<file path="src/rtl/time_adj_pkg.sv">
// Shared types and constants for the time-adjust controller and its key path.
package time_adj_pkg;

   typedef enum logic [2:0] {RUN, SEC_U, SEC_T, MIN_U, MIN_T, HR_U, HR_T} state_e;

   typedef enum logic [1:0] {SEC, MIN, HR} field_e;

   localparam logic [1:0] SEL_IDLE  = 2'b11;
   localparam logic [1:0] SEL_UNITS = 2'b10;
   localparam logic [1:0] SEL_TENS  = 2'b01;

   function automatic state_e next_state(state_e s);
      case (s)
         RUN:     return SEC_U;
         SEC_U:   return SEC_T;
         SEC_T:   return MIN_U;
         MIN_U:   return MIN_T;
         MIN_T:   return HR_U;
         HR_U:    return HR_T;
         default: return RUN;
      endcase
   endfunction

   // Active-low digit select of field f while the editor sits in state s.
   function automatic logic [1:0] sel_for(state_e s, field_e f);
      logic [1:0] sel;
      sel = SEL_IDLE;
      case (s)
         SEC_U:   if (f == SEC) sel = SEL_UNITS;
         SEC_T:   if (f == SEC) sel = SEL_TENS;
         MIN_U:   if (f == MIN) sel = SEL_UNITS;
         MIN_T:   if (f == MIN) sel = SEL_TENS;
         HR_U:    if (f == HR)  sel = SEL_UNITS;
         HR_T:    if (f == HR)  sel = SEL_TENS;
         default: sel = SEL_IDLE;
      endcase
      return sel;
   endfunction

endpackage

</file>
<file path="src/rtl/time_adj_ctrl_if.sv">
// Key inputs and counter-chain / display outputs of the time-adjust controller.
interface time_adj_ctrl_if;

   logic       I_KEY_MODE;
   logic       I_KEY_UP;
   logic       I_KEY_DOWN;
   logic       O_TRIG_F;
   logic       O_ADJ_UP;
   logic       O_ADJ_DOWN;
   logic [1:0] O_SEL_SEC;
   logic [1:0] O_SEL_MIN;
   logic [1:0] O_SEL_HOUR;
   logic       O_EDIT;
   logic       O_BLINK;

   modport master (
      input  I_KEY_MODE, I_KEY_UP, I_KEY_DOWN,
      output O_TRIG_F, O_ADJ_UP, O_ADJ_DOWN, O_SEL_SEC, O_SEL_MIN, O_SEL_HOUR, O_EDIT, O_BLINK
   );

   modport slave (
      output I_KEY_MODE, I_KEY_UP, I_KEY_DOWN,
      input  O_TRIG_F, O_ADJ_UP, O_ADJ_DOWN, O_SEL_SEC, O_SEL_MIN, O_SEL_HOUR, O_EDIT, O_BLINK
   );

endinterface

</file>
<file path="src/rtl/time_adj_ctrl_key_repeat.sv">
// One adjust key: input register, rising-edge pulse, hold delay and auto-repeat.
module key_repeat #(
   parameter int unsigned PAR_HOLD_CYC = 25000000,
   parameter int unsigned PAR_RPT_CYC  = 5000000
) (
   input  logic I_SYS_CLK,
   input  logic I_EXT_RST,
   input  logic key,
   input  logic clr,
   output logic pulse,
   output logic key_edge,
   output logic key_level
);

   localparam int unsigned HOLD_W = $clog2(PAR_HOLD_CYC + 1);
   localparam int unsigned RPT_W  = (PAR_RPT_CYC > 1) ? $clog2(PAR_RPT_CYC) : 1;
   localparam logic [HOLD_W-1:0] HOLD_MAX = HOLD_W'(PAR_HOLD_CYC);
   localparam logic [RPT_W-1:0]  RPT_LAST = RPT_W'(PAR_RPT_CYC - 1);

   logic              key_q, key_prev_q, block_q;
   logic [HOLD_W-1:0] hold_q;
   logic [RPT_W-1:0]  rpt_q;
   logic              run, rise, hold_hit, rpt_hit;

   always_comb begin
      run       = key_q & ~block_q & ~clr;
      rise      = key_q & ~key_prev_q;
      hold_hit  = (hold_q == HOLD_MAX - 1'b1);
      rpt_hit   = (hold_q == HOLD_MAX) && (rpt_q == RPT_LAST);
      pulse     = run & (rise | hold_hit | rpt_hit);
      key_edge  = key_q ^ key_prev_q;
      key_level = key_q;
   end

   // A clear blocks the key until it is released, so a held key never resumes by itself.
   always_ff @(posedge I_SYS_CLK or posedge I_EXT_RST) begin
      if (I_EXT_RST) begin
         key_q      <= 1'b0;
         key_prev_q <= 1'b0;
         block_q    <= 1'b0;
         hold_q     <= '0;
         rpt_q      <= '0;
      end else begin
         key_q      <= key;
         key_prev_q <= key_q;
         if (clr) begin
            block_q <= 1'b1;
         end else if (!key_q) begin
            block_q <= 1'b0;
         end
         if (!run) begin
            hold_q <= '0;
            rpt_q  <= '0;
         end else if (hold_q != HOLD_MAX) begin
            hold_q <= hold_q + 1'b1;
            rpt_q  <= '0;
         end else if (rpt_hit) begin
            rpt_q <= '0;
         end else begin
            rpt_q <= rpt_q + 1'b1;
         end
      end
   end

endmodule

</file>
<file path="src/rtl/time_adj_ctrl.sv">
// Time-adjust controller: 1 s prescaler, MODE/UP/DOWN edit FSM, edit timeout and
// registered select / adjust / trigger / blink outputs for the sec-min-hour chain.
module time_adj_ctrl
   import time_adj_pkg::*;
#(
   parameter int unsigned PAR_TICK_DIV  = 50000000,
   parameter int unsigned PAR_HOLD_CYC  = 25000000,
   parameter int unsigned PAR_RPT_CYC   = 5000000,
   parameter int unsigned PAR_TIMEOUT_S = 10
) (
   input  logic            I_SYS_CLK,
   input  logic            I_EXT_RST,
   time_adj_ctrl_if.master bus
);

   localparam int unsigned PRE_W = $clog2(PAR_TICK_DIV);
   localparam int unsigned TMO_W = $clog2(PAR_TIMEOUT_S + 1);
   localparam logic [PRE_W-1:0] PRE_LAST  = PRE_W'(PAR_TICK_DIV - 1);
   localparam logic [PRE_W-1:0] BLINK_LIM = PRE_W'(PAR_TICK_DIV / 2);
   localparam logic [TMO_W-1:0] TMO_LAST  = TMO_W'(PAR_TIMEOUT_S - 1);

   state_e           state_q, state_d;
   logic [PRE_W-1:0] pre_q, pre_d;
   logic [TMO_W-1:0] tmo_q, tmo_d;
   logic             tick;
   logic             mode_q, mode_prev_q, mode_rise;
   logic             up_p, dn_p, up_e, dn_e, up_l, dn_l;
   logic             in_edit, key_clr, activity;

   key_repeat #(
      .PAR_HOLD_CYC (PAR_HOLD_CYC),
      .PAR_RPT_CYC  (PAR_RPT_CYC)
   ) u_key_up (
      .I_SYS_CLK (I_SYS_CLK),
      .I_EXT_RST (I_EXT_RST),
      .key       (bus.I_KEY_UP),
      .clr       (key_clr),
      .pulse     (up_p),
      .key_edge  (up_e),
      .key_level (up_l)
   );

   key_repeat #(
      .PAR_HOLD_CYC (PAR_HOLD_CYC),
      .PAR_RPT_CYC  (PAR_RPT_CYC)
   ) u_key_down (
      .I_SYS_CLK (I_SYS_CLK),
      .I_EXT_RST (I_EXT_RST),
      .key       (bus.I_KEY_DOWN),
      .clr       (key_clr),
      .pulse     (dn_p),
      .key_edge  (dn_e),
      .key_level (dn_l)
   );

   always_comb begin
      tick      = (pre_q == PRE_LAST);
      pre_d     = tick ? '0 : pre_q + 1'b1;
      mode_rise = mode_q & ~mode_prev_q;
      in_edit   = (state_q != RUN);
      // MODE edge beats a coincident adjust; both keys down cancels both.
      key_clr   = ~in_edit | mode_rise | (up_l & dn_l);
      activity  = (mode_q ^ mode_prev_q) | up_e | dn_e | up_p | dn_p;
      state_d   = state_q;
      tmo_d     = tmo_q;
      if (mode_rise) begin
         state_d = next_state(state_q);
         tmo_d   = '0;
      end else if (in_edit) begin
         if (activity) begin
            tmo_d = '0;
         end else if (tick) begin
            if (tmo_q == TMO_LAST) begin
               state_d = RUN;
               tmo_d   = '0;
            end else begin
               tmo_d = tmo_q + 1'b1;
            end
         end
      end
   end

   always_ff @(posedge I_SYS_CLK or posedge I_EXT_RST) begin
      if (I_EXT_RST) begin
         state_q        <= RUN;
         pre_q          <= '0;
         tmo_q          <= '0;
         mode_q         <= 1'b0;
         mode_prev_q    <= 1'b0;
         bus.O_TRIG_F   <= 1'b0;
         bus.O_ADJ_UP   <= 1'b0;
         bus.O_ADJ_DOWN <= 1'b0;
         bus.O_SEL_SEC  <= SEL_IDLE;
         bus.O_SEL_MIN  <= SEL_IDLE;
         bus.O_SEL_HOUR <= SEL_IDLE;
         bus.O_EDIT     <= 1'b0;
         bus.O_BLINK    <= 1'b1;
      end else begin
         state_q        <= state_d;
         pre_q          <= pre_d;
         tmo_q          <= tmo_d;
         mode_q         <= bus.I_KEY_MODE;
         mode_prev_q    <= mode_q;
         // Outputs follow state_d so selects, pulses and trigger change together.
         bus.O_TRIG_F   <= tick & (state_d == RUN);
         bus.O_ADJ_UP   <= up_p & ~dn_p & (state_d != RUN);
         bus.O_ADJ_DOWN <= dn_p & ~up_p & (state_d != RUN);
         bus.O_SEL_SEC  <= sel_for(state_d, SEC);
         bus.O_SEL_MIN  <= sel_for(state_d, MIN);
         bus.O_SEL_HOUR <= sel_for(state_d, HR);
         bus.O_EDIT     <= (state_d != RUN);
         bus.O_BLINK    <= (pre_d < BLINK_LIM);
      end
   end

endmodule
</file>
<file path="src/flat_wrapper.sv">
// flat-port wrapper written by rule: the top's interface ports become plain ports
module time_adj_ctrl_flat import time_adj_pkg::*;
#(
   parameter int unsigned PAR_TICK_DIV  = 50000000,
   parameter int unsigned PAR_HOLD_CYC  = 25000000,
   parameter int unsigned PAR_RPT_CYC   = 5000000,
   parameter int unsigned PAR_TIMEOUT_S = 10
)
  (I_SYS_CLK, I_EXT_RST, bus_I_KEY_MODE, bus_I_KEY_UP, bus_I_KEY_DOWN, bus_O_TRIG_F, bus_O_ADJ_UP, bus_O_ADJ_DOWN, bus_O_SEL_SEC, bus_O_SEL_MIN, bus_O_SEL_HOUR, bus_O_EDIT, bus_O_BLINK);
  time_adj_ctrl_if bus_i ();
  input  logic I_SYS_CLK;
  input  logic I_EXT_RST;
  input wire logic [$bits(bus_i.I_KEY_MODE)-1:0] bus_I_KEY_MODE;
  input wire logic [$bits(bus_i.I_KEY_UP)-1:0] bus_I_KEY_UP;
  input wire logic [$bits(bus_i.I_KEY_DOWN)-1:0] bus_I_KEY_DOWN;
  output wire logic [$bits(bus_i.O_TRIG_F)-1:0] bus_O_TRIG_F;
  output wire logic [$bits(bus_i.O_ADJ_UP)-1:0] bus_O_ADJ_UP;
  output wire logic [$bits(bus_i.O_ADJ_DOWN)-1:0] bus_O_ADJ_DOWN;
  output wire logic [$bits(bus_i.O_SEL_SEC)-1:0] bus_O_SEL_SEC;
  output wire logic [$bits(bus_i.O_SEL_MIN)-1:0] bus_O_SEL_MIN;
  output wire logic [$bits(bus_i.O_SEL_HOUR)-1:0] bus_O_SEL_HOUR;
  output wire logic [$bits(bus_i.O_EDIT)-1:0] bus_O_EDIT;
  output wire logic [$bits(bus_i.O_BLINK)-1:0] bus_O_BLINK;
  assign bus_i.I_KEY_MODE = bus_I_KEY_MODE;
  assign bus_i.I_KEY_UP = bus_I_KEY_UP;
  assign bus_i.I_KEY_DOWN = bus_I_KEY_DOWN;
  assign bus_O_TRIG_F = bus_i.O_TRIG_F;
  assign bus_O_ADJ_UP = bus_i.O_ADJ_UP;
  assign bus_O_ADJ_DOWN = bus_i.O_ADJ_DOWN;
  assign bus_O_SEL_SEC = bus_i.O_SEL_SEC;
  assign bus_O_SEL_MIN = bus_i.O_SEL_MIN;
  assign bus_O_SEL_HOUR = bus_i.O_SEL_HOUR;
  assign bus_O_EDIT = bus_i.O_EDIT;
  assign bus_O_BLINK = bus_i.O_BLINK;
  time_adj_ctrl #(.PAR_TICK_DIV(PAR_TICK_DIV), .PAR_HOLD_CYC(PAR_HOLD_CYC), .PAR_RPT_CYC(PAR_RPT_CYC), .PAR_TIMEOUT_S(PAR_TIMEOUT_S)) u_core (.I_SYS_CLK(I_SYS_CLK), .I_EXT_RST(I_EXT_RST), .bus(bus_i));
endmodule
</file>
<file path="config.mk">
export PLATFORM = ihp-sg13g2
export DESIGN_NAME = time_adj_ctrl_flat
export DESIGN_NICKNAME = d
export VERILOG_FILES = /design/src/rtl/time_adj_pkg.sv /design/src/rtl/time_adj_ctrl_if.sv /design/src/rtl/time_adj_ctrl_key_repeat.sv /design/src/rtl/time_adj_ctrl.sv /design/src/flat_wrapper.sv
export SDC_FILE = /design/constraint.sdc
export NUM_CORES = 1
export LEC_CHECK = 0
export BUFFER_PORTS_ARGS = -buffer_cell sg13g2_buf_1
export CORE_MARGIN = 20
export CORE_UTILIZATION = 60
export CTS_CLUSTER_SIZE = 4
export DETAILED_ROUTE_END_ITERATION = 8
export PLACE_DENSITY = 0.83
export SYNTH_ARGS = -nofsm -noshare
export SYNTH_HDL_FRONTEND = slang
export SYNTH_HIERARCHICAL = 1
export SYNTH_SLANG_ARGS = --single-unit
</file>
<file path="constraint.sdc">
create_clock -name I_SYS_CLK -period 2.5 [get_ports I_SYS_CLK]
set_input_delay 0.375 -clock I_SYS_CLK [delete_from_list [all_inputs] [get_ports I_SYS_CLK]]
set_output_delay 0.375 -clock I_SYS_CLK [all_outputs]
set_load 0.01 [all_outputs]
</file>
<file path="ihp-sg13g2_excerpts/config.mk">
# Excerpt of ihp-sg13g2/config.mk
# A value set with ?= is a default, which the design's own settings replace.
export DONT_USE_CELLS += \
sg13g2_lgcp_1 \
sg13g2_sighold \
sg13g2_slgcp_1 \
sg13g2_dfrbp_2
export CORE_MARGIN ?= 17.5
export PLACE_DENSITY ?= 0.65
export MIN_ROUTING_LAYER    ?= Metal2
export MAX_ROUTING_LAYER    ?= Metal5
</file>
<file path="ihp-sg13g2_excerpts/tech.lef">
# Excerpt of ihp-sg13g2/lef/sg13g2_tech.lef
LAYER Metal2
  TYPE ROUTING ;
  DIRECTION VERTICAL ;
  PITCH 0.48 ;
  WIDTH 0.20 ;
END Metal2
LAYER Metal3
  TYPE ROUTING ;
  DIRECTION HORIZONTAL ;
  PITCH 0.42 ;
  WIDTH 0.20 ;
END Metal3
LAYER Metal4
  TYPE ROUTING ;
  DIRECTION VERTICAL ;
  PITCH 0.48 ;
  WIDTH 0.20 ;
END Metal4
LAYER Metal5
  TYPE ROUTING ;
  DIRECTION HORIZONTAL ;
  PITCH 0.42 ;
  WIDTH 0.20 ;
END Metal5
# Excerpt of ihp-sg13g2/lef/sg13g2_stdcell.lef
SITE CoreSite
  CLASS CORE ;
  SIZE 0.48 BY 3.78 ;
END CoreSite
</file>
<file path="ihp-sg13g2_excerpts/setRC.tcl">
# Excerpt of ihp-sg13g2/setRC.tcl
# kohm/um and pF/um, for estimates until the routed wires are extracted.
set_layer_rc -layer Metal2 -resistance 2.53519E-03 -capacitance 1.69121E-04
set_layer_rc -layer Metal3 -resistance 1.54329E-03 -capacitance 1.82832E-04
set_layer_rc -layer Metal4 -resistance 6.31424E-04 -capacitance 1.66454E-04
set_layer_rc -layer Metal5 -resistance 6.84051E-04 -capacitance 8.57431E-05
set_wire_rc -signal -resistance 2.07259E-03 -capacitance 1.73072E-04
set_wire_rc -clock -resistance 2.48603E-03 -capacitance 1.44812E-04
</file>
<file path="ihp-sg13g2_excerpts/cells.lib">
/* An excerpt, not the whole library; the values are those that the flow read. Cells: for some kinds
   of gate, the type with the most instances after synthesis of run 1. Some cells of the worst setup
   path after layout of run 1 are included. Delay tables are given for some arcs of that path, cut
   to the rows and columns near its slews and loads. Other cells, attributes and tables are omitted.
   */
/* ihp-sg13g2/lib/sg13g2_stdcell_typ_1p20V_25C.lib */
library (sg13g2_stdcell_typ_1p20V_25C) {
  delay_model : table_lookup;
  capacitive_load_unit (1,pf);
  leakage_power_unit : "1pW";
  time_unit : "1ns";
  voltage_unit : "1V";
  nom_temperature : 25;
  nom_voltage : 1.2;
  operating_conditions (sg13g2_stdcell_typ_1p20V_25C) {
    process : 1;
    temperature : 25;
    voltage : 1.2;
  }
  lu_table_template (TIMING_DELAY_7x7ds1) {
    variable_1 : input_net_transition;
    variable_2 : total_output_net_capacitance;
  }
  cell (sg13g2_a21oi_1) {
    area : 9.072;
    pin (Y) {
      direction : "output";
      function : "!((A1*A2)+B1)";
      timing () {
        related_pin : "A2";
        timing_sense : negative_unate;
        timing_type : combinational;
        cell_rise (TIMING_DELAY_7x7ds1) {
          index_1 ("0.0186, 0.0966, 0.174, 0.3294, 0.6408");
          index_2 ("0.001, 0.0234");
          values ( \
            "0.0549455, 0.186451", \
            "0.0831245, 0.219637", \
            "0.100136, 0.247476", \
            "0.12236, 0.296557", \
            "0.149599, 0.375366" \
          );
        }
      }
    }
    pin (A1) {
      direction : "input";
      capacitance : 0.00301392;
    }
    pin (A2) {
      direction : "input";
      capacitance : 0.00304949;
    }
    pin (B1) {
      direction : "input";
      capacitance : 0.00287829;
    }
  }
  cell (sg13g2_dfrbpq_1) {
    area : 48.9888;
    cell_leakage_power : 510.516;
    pin (Q) {
      direction : "output";
      function : "IQ";
      timing () {
        related_pin : "CLK";
        timing_sense : non_unate;
        timing_type : rising_edge;
        cell_fall (TIMING_DELAY_7x7ds1) {
          index_1 ("0.0186, 0.0966");
          index_2 ("0.001, 0.0234, 0.039");
          values ( \
            "0.154285, 0.209118, 0.243731", \
            "0.191894, 0.246853, 0.281603" \
          );
        }
      }
    }
    pin (CLK) {
      direction : "input";
      capacitance : 0.00276968;
    }
    pin (D) {
      direction : "input";
      capacitance : 0.00141962;
    }
    pin (RESET_B) {
      direction : "input";
      capacitance : 0.00508666;
    }
    ff (IQ,IQN) {
      clear : "RESET_B'";
      clocked_on : "CLK";
      next_state : "D";
    }
  }
  cell (sg13g2_inv_1) {
    area : 5.4432;
    cell_leakage_power : 63.0032;
    pin (Y) {
      direction : "output";
      function : "!(A)";
    }
    pin (A) {
      direction : "input";
      capacitance : 0.00286745;
    }
  }
  cell (sg13g2_nand2_1) {
    area : 7.2576;
    cell_leakage_power : 81.2456;
    pin (Y) {
      direction : "output";
      function : "!(A*B)";
    }
    pin (A) {
      direction : "input";
      capacitance : 0.00288593;
    }
    pin (B) {
      direction : "input";
      capacitance : 0.00297812;
    }
  }
  cell (sg13g2_nand3_1) {
    area : 9.072;
    pin (Y) {
      direction : "output";
      function : "!(A*B*C)";
      timing () {
        related_pin : "B";
        timing_sense : negative_unate;
        timing_type : combinational;
        cell_fall (TIMING_DELAY_7x7ds1) {
          index_1 ("0.0966, 0.174");
          index_2 ("0.001, 0.0234, 0.039");
          values ( \
            "0.0793009, 0.223065, 0.316535", \
            "0.0964369, 0.254611, 0.349713" \
          );
        }
      }
    }
    pin (A) {
      direction : "input";
      capacitance : 0.00287977;
    }
    pin (B) {
      direction : "input";
      capacitance : 0.00300949;
    }
    pin (C) {
      direction : "input";
      capacitance : 0.00297917;
    }
  }
  cell (sg13g2_nor2_1) {
    area : 7.2576;
    cell_leakage_power : 82.9235;
    pin (Y) {
      direction : "output";
      function : "!(A+B)";
    }
    pin (A) {
      direction : "input";
      capacitance : 0.00304068;
    }
    pin (B) {
      direction : "input";
      capacitance : 0.00291906;
    }
  }
  cell (sg13g2_nor3_1) {
    area : 9.072;
    pin (Y) {
      direction : "output";
      function : "!(A+B+C)";
      timing () {
        related_pin : "B";
        timing_sense : negative_unate;
        timing_type : combinational;
        cell_fall (TIMING_DELAY_7x7ds1) {
          index_1 ("0.0186, 0.0966, 0.174");
          index_2 ("0.001, 0.0234");
          values ( \
            "0.0273602, 0.0768107", \
            "0.0555303, 0.123415", \
            "0.071386, 0.158705" \
          );
        }
      }
      timing () {
        related_pin : "C";
        timing_sense : negative_unate;
        timing_type : combinational;
        cell_rise (TIMING_DELAY_7x7ds1) {
          index_1 ("0.0966, 0.174");
          index_2 ("0.001, 0.0234");
          values ( \
            "0.079928, 0.28532", \
            "0.0963977, 0.315647" \
          );
        }
      }
    }
    pin (A) {
      direction : "input";
      capacitance : 0.00301098;
    }
    pin (B) {
      direction : "input";
      capacitance : 0.00302226;
    }
    pin (C) {
      direction : "input";
      capacitance : 0.00289876;
    }
  }
  cell (sg13g2_or3_1) {
    area : 12.7008;
    pin (X) {
      direction : "output";
      function : "(A+B+C)";
      timing () {
        related_pin : "A";
        timing_sense : positive_unate;
        timing_type : combinational;
        cell_rise (TIMING_DELAY_7x7ds1) {
          index_1 ("0.0186, 0.0966, 0.174");
          index_2 ("0.0234, 0.039");
          values ( \
            "0.132197, 0.175907", \
            "0.173477, 0.217147", \
            "0.202366, 0.245998" \
          );
        }
      }
    }
    pin (A) {
      direction : "input";
      capacitance : 0.00259423;
    }
    pin (B) {
      direction : "input";
      capacitance : 0.00252763;
    }
    pin (C) {
      direction : "input";
      capacitance : 0.00240308;
    }
  }
  cell (sg13g2_xor2_1) {
    area : 14.5152;
    cell_leakage_power : 184.817;
    pin (X) {
      direction : "output";
      function : "(A^B)";
    }
    pin (A) {
      direction : "input";
      capacitance : 0.00574527;
    }
    pin (B) {
      direction : "input";
      capacitance : 0.00513561;
    }
  }
}
</file>
The excerpt's cells in the synthesized netlist of run 1:

Instances and area
* dfrbpq_1: number 148, area of all instances 7250.3 µm²
* nor2_1: number 124, area of all instances 899.9 µm²
* xor2_1: number 64, area of all instances 929.0 µm²
* nand2_1: number 63, area of all instances 457.2 µm²
* nand3_1: number 42, area of all instances 381.0 µm²
* inv_1: number 37, area of all instances 201.4 µm²
* nor3_1: number 27, area of all instances 244.9 µm²
* a21oi_1: number 15, area of all instances 136.1 µm²
* or3_1: number 5, area of all instances 63.5 µm²
* other types (22): number 246, area of all instances 2868.5 µm²
* all cells: number 771, area of all instances 13432.0 µm²

Slew, load and delay along the final worst setup path of run 1:

Extracted parasitics: loads include the wires, and delays are computed at the effective capacitance, not at the whole load.

* path kind: flip-flop to flip-flop
* launch clock arrival: 0.3744 ns

Arcs
* dfrbpq_1: pins CLK -> Q, edge in and out rise -> fall, input wire delay 0.0000 ns, input transition 0.0276 ns, fanout 8, load capacitance 0.0298 pF, cell delay 0.2275 ns
* nor3_1: pins C -> Y, edge in and out fall -> rise, input wire delay 0.0002 ns, input transition 0.0968 ns, fanout 3, load capacitance 0.0119 pF, cell delay 0.1799 ns
* nand2b_1: pins A_N -> Y, edge in and out rise -> rise, input wire delay 0.0001 ns, input transition 0.1855 ns, fanout 6, load capacitance 0.0307 pF, cell delay 0.1957 ns
* or3_1: pins A -> X, edge in and out rise -> rise, input wire delay 0.0002 ns, input transition 0.1368 ns, fanout 6, load capacitance 0.0248 pF, cell delay 0.1923 ns
* nor3_1: pins B -> Y, edge in and out rise -> fall, input wire delay 0.0003 ns, input transition 0.1078 ns, fanout 1, load capacitance 0.0058 pF, cell delay 0.0730 ns
* a21oi_1: pins A2 -> Y, edge in and out fall -> rise, input wire delay 0.0001 ns, input transition 0.0532 ns, fanout 1, load capacitance 0.0045 pF, cell delay 0.0881 ns
* nand2b_1: pins B -> Y, edge in and out rise -> fall, input wire delay 0.0000 ns, input transition 0.0649 ns, fanout 3, load capacitance 0.0143 pF, cell delay 0.1122 ns
* nor4_1: pins C -> Y, edge in and out fall -> rise, input wire delay 0.0003 ns, input transition 0.0965 ns, fanout 1, load capacitance 0.0045 pF, cell delay 0.1640 ns
* nand3_1: pins B -> Y, edge in and out rise -> fall, input wire delay 0.0000 ns, input transition 0.1436 ns, fanout 2, load capacitance 0.0079 pF, cell delay 0.1368 ns
* nor4_1: pins C -> Y, edge in and out fall -> rise, input wire delay 0.0001 ns, input transition 0.1020 ns, fanout 2, load capacitance 0.0086 pF, cell delay 0.2142 ns
* a21oi_1: pins A1 -> Y, edge in and out rise -> fall, input wire delay 0.0001 ns, input transition 0.2015 ns, fanout 6, load capacitance 0.0301 pF, cell delay 0.2534 ns
* a21oi_1: pins A2 -> Y, edge in and out fall -> rise, input wire delay 0.0004 ns, input transition 0.2067 ns, fanout 3, load capacitance 0.0147 pF, cell delay 0.1985 ns
* nor3_1: pins C -> Y, edge in and out rise -> fall, input wire delay 0.0001 ns, input transition 0.1582 ns, fanout 1, load capacitance 0.0026 pF, cell delay 0.0635 ns

* arrival time: 2.4754 ns
* data required time: 2.7496 ns
* path slack: 0.2742 ns

==> reports/metrics.csv, run 1 <==
stage,metric,value,unit
pwr,pwr_density_cell,408.0,nW/um2
grt,metal3_usage,0.1152,
finish,n_fill_cell,901,
worst_setup_path,cp.arrival,2.48,ns
worst_hold_path,hold_depth,1,
synthesis,syn_area_per_cell,17.42,um2
synthesis,synth_area_leaders,"dfrbpq_1 (54%), xor2_1 (6.9%), nor2_1 (6.7%), xnor2_1 (5.0%), nand2_1 (3.4%)",
worst_setup_path,cp-endpoint,u_core/bus.O_SEL_SEC[0],
outcome,status,finished with violations,
floorplan,initial_core_util,0.6264,
timing,rsz0062_at_grt,no,
placed_design,portBuffers,15,
floorplan,ioPinCount,16,
finish,fin_cells,865,
synthesis,synth_top_flop_cell,dfrbpq_1,
pwr,swShare,0.1547,
worst_setup_path,critPathTopFamily,simple AND/OR/NAND/NOR gates,
cts,cts_buffers,49,
timing,min_period,2.226,ns
placed_design,dpl.hpwl,14410,um
synthesis,synth_cells,771,
grt,groute.usage.overall,0.07830,
grt,grt_util_metal2,0.2076,
floorplan,die_area,35960,um2
grt,busiest_layer,Metal2,
timing,tightest_slew,0.4416,ns
floorplan,core_area,21440,um2
worst_setup_path,reg2reg_to,u_core/bus.O_SEL_SEC[0],
cts,cts_root_buf,buf_8,
floorplan,die_x,189.6,um
timing,timing.fmax,449.3,MHz
timing,maxSlewHeadroom,0.8239,
drt,routed_wl,20640,um
cts,cts_max_level,5,
grt,grt.overflow.total,0,
timing,whs,0.1096,ns
worst_setup_path,critPathKind,reg -> reg,
floorplan,tap_cells,0,
pwr,seqPwrFrac,0.532,
worst_setup_path,start_kind,flip-flop,
worst_setup_path,r2r_start,u_core/state_q[0],
cts,cts_sinks,148,
worst_setup_path,worst-path-buf-inv,0,
drt,firstDrtPassIters,4,
worst_setup_path,cpPeakStageDelay,0.25,ns
drt,num_vias,5694,
synthesis,synth_cell_types,31,
pwr,p_int,5.233,mW
worst_setup_path,timing.critical_path.slowest_stage_cell,a21oi_1,
worst_setup_path,worstSetupEndpointType,flip-flop,
pwr,power_switching,0.9580,mW
drt,drt-initial-drc-count,378,
timing,skew,0.01156,ns
synthesis,synth_top_area_cell,dfrbpq_1,
outcome,failed_checks,fanout limit,
grt,grt_pass1_vias,5665,
floorplan,die_h,189.6,um
synthesis,ys_warn_count,6,
grt,grt_max_degree,17,
synthesis,yosysTopAreaCellShare,0.5398,
worst_hold_path,hold_path_class,in -> reg,
cts,postCtsSetupBuffers,0,
run,drv_cap,0,
floorplan,rows,38,
finish,area_delta_synth_final,13.00,%
worst_setup_path,path_cells,nor3_1 > nand2b_1 > or3_1 > nor3_1 > a21oi_1 > nand2b_1 > nor4_1 > nand3_1 > nor4_1 > a21oi_1 > a21oi_1 > nor3_1,
worst_setup_path,path_max_fanout,8,
timing,slew_viol_final,0,
grt,grt_pass1_wl,34110,um
synthesis,synth-seq-cells,148,
finish,fin_nets,860,
worst_setup_path,crit_start,u_core/state_q[0],
finish,diodes,0,
pwr,vdd.ir_drop.worst,4.123,mV
finish,multi_input_area,5779,um2
synthesis,netlist_area,13430,um2
timing,setup-tns-final,0,ns
pwr,leakage,490.2,nW
grt,antenna_found_initial,0,
placed_design,dp_cells,804,
synthesis,synthesis.nets,776,
drt,drc,0,
worst_setup_path,critical_path_cell_count,12,
timing,setup_viol,0,
pwr,p_clk_frac,0.441,
timing,period_share,0.8903,
timing,setup_slack,0.2741,ns
worst_setup_path,r2r_slack,0.27,ns
finish,layout-drive-gt1-share,0.06474,
placed_design,gp_congestion,0.4734,
worst_setup_path,reg2reg_depth,12,
grt,grt_use_metal4,0.001363,
cts,cts.hold.buffers_added,0,
pwr,comb_power_share,0.028,
drt,wire_per_inst,23.86,um
cts,clk_latency,0.37,ns
worst_setup_path,critPathRequiredTime,2.75,ns
worst_hold_path,hp-start,bus_I_KEY_UP,
cts,cts_resized,0,
cts,clk_pin_slew,0.03,ns
timing,hold_viol,0,
drt,viasPerCell,6.583,
finish,regArea,7250,um2
synthesis,seq_area_frac_synth,0.5398,
drt,drtAntennaViolNets,0,
timing,drv_fanout,1,
placed_design,place_ws,0.3219,ns
cts,clockBufferDepth,3,
cts,cts_tree,built,
metrics by stage:
step	cell area (um2)	util	power, mW
4_1_cts	15180	0.7078	6.222
3_3_place_gp	13610	0.6346	3.479
6_report	15180	0.7078	6.192
5_1_grt	15180	0.7078	6.358
2_1_floorplan	13430	-	3.430
3_5_place_dp	13610	0.6346	3.488
flip-flops by register name, indices dropped and copies added, names as in the netlist, 3 cells and up:
signal / count
u_core/pre_q: 26
u_core/u_key_down/hold_q: 25
u_core/u_key_up/hold_q: 25
u_core/u_key_down/rpt_q: 23
u_core/u_key_up/rpt_q: 23
u_core/tmo_q: 4
u_core/state_q: 3
power groups by stage:
stage	logic (mW)	clock network, mW	registers (mW)
global route	0.193	2.87	3.29
detailed placement	0.172	0	3.32
floorplan	0.115	0	3.31
global placement	0.163	0	3.32
finish	0.173	2.73	3.29
CTS	0.174	2.76	3.29
per-layer routing:
layer | vias up | part of all wire | routed length (um)
Metal1 | 2917 | - | -
Metal2 | 2612 | 0.55 | 11370
Metal3 | 163 | 0.41 | 8407
Metal4 | 2 | 0.041 | 853
Metal5 | - | 0.00024 | 5
logic make-up (layout without fill, tap and decap cells):
family / count (synthesis) / count (layout) / share of synthesized area
simple gates: 412 / 412 / 0.2795
flops: 148 / 148 / 0.5398
xor+xnor: 110 / 110 / 0.1189
compound gates: 45 / 45 / 0.03188
buf+inv: 56 / 150 / 0.02999
area by class of cell:
| class | count | share of cell area |
|---|---|---|
| Inverter | 37 | 0.01327 |
| Clock inverter | 12 | 0.004304 |
| Clock buffer | 49 | 0.09910 |
| Sequential cell | 148 | 0.4777 |
| Timing Repair Buffer | 52 | 0.02487 |
| Multi-Input combinational cell | 567 | 0.3808 |
synth_stat cells (9+ instances only):
library cell  instances
o21ai_1              25
nand4_1              39
nor3_1               27
and4_1               12
inv_1                37
xor2_1               64
nor4_1               22
or4_1                10
xnor2_1              46
and3_1               12
dfrbpq_1            148
nand2b_1             12
nor2_1              124
and2_1               18
nand3_1              42
a21oi_1              15
nor2b_1               9
nand2_1              63
cell usage in the layout (no fill, tap or decap), drive strengths merged:
master / count
and2: 18
nand3: 42
or3: 5
nand2b: 12
or2: 7
a21oi: 15
a221oi: 2
o21ai: 25
and4: 12
nand4: 39
nor4: 24
nor2b: 9
nand2: 63
nor2: 125
a22oi: 1
nand3b: 5
xor2: 64
dfrbpq: 148
nor3: 29
buf: 101
or4: 10
xnor2: 46
inv: 49
and3: 12
a21o: 2
worst min path at each step:
stage | to | slack [ns]
global route | u_core/mode_q | 0.1
finish | u_core/u_key_up/key_level | 0.11
floorplan | u_core/mode_prev_q | 0.21
detailed placement | u_core/mode_prev_q | 0.22
global placement | u_core/mode_prev_q | 0.21
CTS | u_core/u_key_up/key_level | 0.10
Power figures use the tool's default switching activity.
==> run 2: changes to the inputs <==
CELL_PAD_IN_SITES_DETAIL_PLACEMENT = 2   (was unset)
CELL_PAD_IN_SITES_GLOBAL_PLACEMENT = 2   (was unset)
CORE_UTILIZATION = 43   (was 60)
PLACE_DENSITY = 0.85   (was 0.83)
==> run 2 against run 1 <==
Net effect: the run still ends with fanout limit unresolved; die area is 31% higher; setup slack worse by 0.067 ns; sequential share of layout area is 0.14 points lower; fmax is 2.9% lower; total power is 1.1% higher; critical path depth is 1 higher; global-route usage is 0.46 points lower; hold slack worse by 0.0046 ns; wire length is 25% higher; sequential power hardly changed; combinational power is 9% higher; critical endpoint is now u_core/tmo_q[1]; largest power group unchanged; highest routed layer is now Metal4.
==> reports/metrics.csv, run 2 (synthesis gave the netlist of run 1 again) <==
stage,metric,value,unit
cts,cts.hold.buffers_added,0,
timing,drv_fanout,1,
grt,groute.usage.overall,0.07371,
drt,viasPerCell,6.606,
worst_setup_path,start_kind,flip-flop,
worst_setup_path,reg2reg_to,u_core/tmo_q[1],
placed_design,portBuffers,15,
floorplan,die_area,46980,um2
floorplan,die_x,216.7,um
placed_design,dpl-instance-area,13620,um2
timing,hold_viol,0,
cts,cts_sinks,148,
outcome,failed_checks,fanout limit,
floorplan,initial_core_util,0.4385,
worst_setup_path,critPathRequiredTime,2.73,ns
grt,grt_pass1_vias,6250,
drt,drtAntennaViolNets,0,
cts,clockBufferDepth,3,
floorplan,tap_cells,0,
grt,antenna_found_initial,0,
timing,min_period,2.293,ns
timing,setup-tns-final,0,ns
grt,grt_pass1_wl,41670,um
finish,final_common_cell,dfrbpq_1,
cts,clk_latency,0.37,ns
worst_setup_path,r2r_start,u_core/state_q[0],
timing,slew_viol_final,0,
cts,cts_max_level,5,
finish,area_delta_synth_final,13.32,%
timing,period_share,0.9171,
finish,diodes,0,
pwr,leakage,1028,nW
worst_setup_path,cp.arrival,2.52,ns
floorplan,ioPinCount,16,
placed_design,gp_congestion,0.4688,
timing,skew,0.006684,ns
worst_setup_path,worstSetupEndpointType,flip-flop,
drt,firstDrtPassIters,4,
finish,layout-drive-gt1-share,0.06912,
outcome,status,finished with violations,
worst_hold_path,hp-start,bus_I_KEY_UP,
timing,timing.fmax,436.2,MHz
cts,clk_pin_slew,0.03,ns
finish,fin_util,0.4969,
worst_setup_path,critPathKind,reg -> reg,
drt,drt-initial-drc-count,278,
timing,whs,0.1051,ns
pwr,vdd.ir_drop.worst,7.802,mV
finish,finalInstanceArea,15220,um2
drt,routed_wl,25890,um
drt,num_vias,5734,
timing,setup_viol,0,
drt,wire_per_inst,29.83,um
timing,maxSlewHeadroom,0.7995,
placed_design,dpl.hpwl,17820,um
drt,drc,0,
worst_setup_path,r2r_slack,0.21,ns
worst_hold_path,hold_depth,1,
worst_setup_path,path_max_fanout,8,
cts,cts_buffers,49,
grt,grt_max_degree,17,
timing,rsz0062_at_grt,no,
cts,cts_root_buf,buf_8,
floorplan,rows,46,
run,drv_cap,0,
worst_hold_path,min_to,u_core/u_key_up/key_level,
finish,layout_common_cells,"dfrbpq_1 (148), nor2_1 (124), xor2_1 (64)",
finish,reg_top3,"u_core/pre_q x26, u_core/u_key_down/hold_q x25, u_core/u_key_up/hold_q x25",
finish,regMostFlops,u_core/pre_q,
worst_setup_path,reg2reg_depth,13,
cts,cts_tree,built,
finish,fin_nets,863,
floorplan,die_h,216.7,um
pwr,pwr_density_cell,411.2,nW/um2
grt,grt.overflow.total,0,
timing,tightest_slew,0.5027,ns
worst_hold_path,hold_path_class,in -> reg,
finish,largest_reg_flops,26,
floorplan,core_area,30630,um2
==> run 2: routing by layer <==
metal   GRT usage  routed length (um)  vias to the layer above
Metal1          -                   -                     2924
Metal2     0.2086               16030                     2756
Metal3    0.09835                9580                       54
Metal4  0.0008409                 277                        0
Metal5          0                   0                        -
==> run 2: stage by stage <==
stage / power [mW] / setup slack, ns / cells
after global routing: 6.417 / 0.004382 / 868
final: 6.258 / 0.2073 / 868
after floorplan: 3.430 / 0.4552 / 771
after global placement: 3.479 / 0.3652 / 805
after detailed placement: 3.494 / 0.2156 / 805
after CTS: 6.270 / 0.1475 / 866
==> run 2: final cells by class <==
| type | instances | area, um2 |
|---|---|---|
| clock buffers | 49 | 1504 |
| clock inverters | 12 | 65.32 |
| fillers | 1858 | 15410 |
| inverters | 37 | 201.4 |
| multi-input cells | 567 | 5799 |
| flip-flops and latches | 148 | 7250 |
| repair buffers | 55 | 401.0 |
==> run 2: timing repair <==
item	4_1_cts	5_1_grt
setup buffers	0	2
hold endpoints to repair	0	0
resized for setup	0	3
setup endpoints to repair	0	8
==> run 2: how the worst max path moves through the flow <==
stage / start / to / slack [ns] / cells after the start
6_report: u_core/state_q[0] / u_core/tmo_q[1] / 0.21 / 13
2_1_floorplan: u_core/state_q[2] / u_core/bus.O_SEL_SEC[0] / 0.46 / 15
4_1_cts: u_core/mode_q / u_core/bus.O_SEL_MIN[0] / 0.15 / 13
5_1_grt: u_core/state_q[0] / u_core/bus.O_SEL_MIN[0] / 0.004 / 12
3_3_place_gp: u_core/state_q[0] / u_core/bus.O_SEL_SEC[0] / 0.37 / 12
3_5_place_dp: u_core/state_q[0] / u_core/bus.O_SEL_MIN[0] / 0.22 / 12
==> run 2: power by group <==
group / internal, mW / switching (mW) / total, mW
clock: 1.91 / 0.866 / 2.78
combinational: 0.0622 / 0.126 / 0.188
sequential: 3.27 / 0.0280 / 3.29
total: 5.24 / 1.02 / 6.26
==> run 2: critical path, cell delays in order (launching register included) <==
cell and delay, ns:
dfrbpq_1 0.26, nor3_1 0.11, nand2b_1 0.20, or4_1 0.27
or4_1 0.29, nor3_1 0.12, nand2b_1 0.15, nor4_1 0.06
nand3_1 0.07, buf_1 0.16, o21ai_1 0.10, buf_2 0.11
or2_1 0.14, o21ai_1 0.12
==> run 3: changes to the inputs <==
CTS_BUF_LIST = sg13g2_buf_16   (was unset)
==> run 3 against run 2 <==
Net effect: the run still ends with fanout limit unresolved; utilization up 2.5 points; setup slack worse by 0.11 ns; final cell count increased by 0.23%; cell area up 4.9%; critical path type unchanged; largest cell class unchanged; highest routed layer unchanged.
==> reports/metrics.csv, run 3 (synthesis gave the netlist of run 1 again) <==
stage,metric,value,unit
pwr,pwr_density_cell,463.7,nW/um2
finish,diodes,0,
finish,regMostFlops,u_core/pre_q,
finish,fin_cells,870,
timing,skew,0.01212,ns
timing,slew_viol_final,0,
worst_setup_path,worstSetupEndpointType,flip-flop,
grt,grt_pass1_vias,6309,
drt,routed_wl,28330,um
finish,n_fill_cell,1794,
grt,grt_max_degree,17,
finish,fin_util,0.5214,
timing,maxSlewHeadroom,0.7875,
finish,largest_reg_flops,26,
floorplan,rows,46,
placed_design,dpl.hpwl,17820,um
grt,antenna_found_initial,0,
drt,wire_per_inst,32.56,um
finish,area_delta_synth_final,18.91,%
grt,groute.usage.overall,0.08020,
floorplan,die_h,216.7,um
timing,tightest_slew,0.5327,ns
grt,grt_pass1_wl,44440,um
outcome,failed_checks,fanout limit,
floorplan,die_x,216.7,um
floorplan,ioPinCount,16,
floorplan,tap_cells,0,
worst_setup_path,crit_start,u_core/mode_q,
worst_setup_path,start_kind,flip-flop,
timing,drv_fanout,1,
grt,busiest_layer,Metal2,
finish,regArea,7252,um2
pwr,seqPwrFrac,0.446,
drt,firstDrtPassIters,4,
pwr,power_switching,1.218,mW
cts,cts_root_buf,buf_16,
placed_design,gp_congestion,0.4688,
grt,grt_util_metal2,0.2324,
pwr,swShare,0.1644,
worst_setup_path,r2r_slack,0.09,ns
placed_design,dp_cells,805,
pwr,vdd.ir_drop.worst,7.608,mV
placed_design,portBuffers,15,
finish,final_common_cell,dfrbpq_1,
cts,cts_buffers,49,
worst_setup_path,critPathKind,reg -> reg,
finish,fin_nets,865,
floorplan,core_area,30630,um2
outcome,status,finished with violations,
grt,grt_use_metal4,0.001588,
cts,clk_pin_slew,0.02,ns
drt,drc,0,
worst_setup_path,reg2reg_to,u_core/tmo_q[0],
timing,setup_viol,0,
worst_setup_path,critPathRequiredTime,2.62,ns
cts,cts_max_level,5,
grt,metal3_usage,0.1023,
finish,layout-drive-gt1-share,0.07471,
cts,cts_sinks,148,
worst_setup_path,cp-endpoint,u_core/tmo_q[0],
pwr,p_clk_frac,0.527,
timing,setup-tns-final,0,ns
drt,viasPerCell,6.860,
cts,clockBufferDepth,3,
worst_hold_path,hold_path_class,in -> reg,
timing,hold_viol,0,
timing,timing.fmax,415.6,MHz
timing,whs,0.1828,ns
finish,multi_input_area,5813,um2
cts,clk_latency,0.29,ns
worst_setup_path,reg2reg_depth,14,
floorplan,die_area,46980,um2
pwr,p_int,6.187,mW
run,drv_cap,0,
drt,drt-initial-drc-count,289,
worst_setup_path,cp.arrival,2.53,ns
timing,min_period,2.406,ns
finish,reg_top3,"u_core/pre_q x26, u_core/u_key_down/hold_q x25, u_core/u_key_up/hold_q x25",
worst_setup_path,r2r_start,u_core/mode_q,
drt,drtAntennaViolNets,0,
grt,grt.overflow.total,0,
finish,layout_common_cells,"dfrbpq_1 (147), nor2_1 (124), xor2_1 (64)",
worst_setup_path,path_max_fanout,6,
pwr,comb_power_share,0.027,
floorplan,initial_core_util,0.4385,
pwr,power,7.406,mW
cts,cts_tree,built,
pwr,leakage,1007,nW
drt,num_vias,5968,
timing,period_share,0.9624,
==> run 3: per-stage QoR <==
step | setup slack, ns | instance area, um2
after floorplan | 0.4552 | 13430
after global placement | 0.3652 | 13620
after detailed placement | 0.2156 | 13620
after CTS | 0.06880 | 15900
after global routing | -0.02975 | 15970
final | 0.09409 | 15970
==> run 3: critical path, cell delays in order (launching register included) <==
cell and delay (ns):
dfrbpq_1 0.20, nor2b_2 0.12, a21oi_1 0.10, nand2b_2 0.13
or4_1 0.26, or4_1 0.30, nor3_1 0.13, nand2b_1 0.15
nor4_1 0.06, nand3_1 0.07, buf_1 0.18, o21ai_1 0.11
buf_2 0.13, or2_1 0.15, o21ai_1 0.16
==> run 3: timing repair <==
action                                  CTS  global route
setup buffers                             0             4
hold buffers                              0             0
endpoints found under the setup margin    0            17
gates resized for setup                   0             7
==> run 3: how the worst min path moves through the flow <==
stage	from	end	slack [ns]	depth (start not counted)
2_1_floorplan	u_core/mode_q	u_core/mode_prev_q	0.21	0
3_3_place_gp	u_core/mode_q	u_core/mode_prev_q	0.21	0
3_5_place_dp	u_core/mode_q	u_core/mode_prev_q	0.24	0
4_1_cts	bus_I_KEY_DOWN	u_core/u_key_down/key_level	0.17	1
5_1_grt	bus_I_KEY_MODE	u_core/mode_q	0.16	1
6_report	bus_I_KEY_MODE	u_core/mode_q	0.18	1
==> run 3: per-layer routing <==
| metal | part of all wire | routed length (um) | up-vias |
|---|---|---|---|
| Metal1 | - | - | 2941 |
| Metal2 | 0.62 | 17650 | 2921 |
| Metal3 | 0.36 | 10100 | 106 |
| Metal4 | 0.020 | 576 | 0 |
| Metal5 | 0 | 0 | - |
==> run 3: area by class of cell <==
| cell class | count | share of cell area |
|---|---|---|
| Sequential cell | 148 | 0.4540 |
| Clock buffer | 49 | 0.1392 |
| Clock inverter | 12 | 0.004090 |
| Inverter | 37 | 0.01261 |
| Timing Repair Buffer | 57 | 0.02613 |
| Multi-Input combinational cell | 567 | 0.3640 |
==> run 3: power by group through the flow <==
stage	clock network, mW	logic, mW	registers (mW)
after floorplan	0	0.115	3.31
after global placement	0	0.166	3.31
after detailed placement	0	0.177	3.32
after CTS	3.92	0.191	3.30
after global routing	4.04	0.223	3.31
final	3.90	0.203	3.30
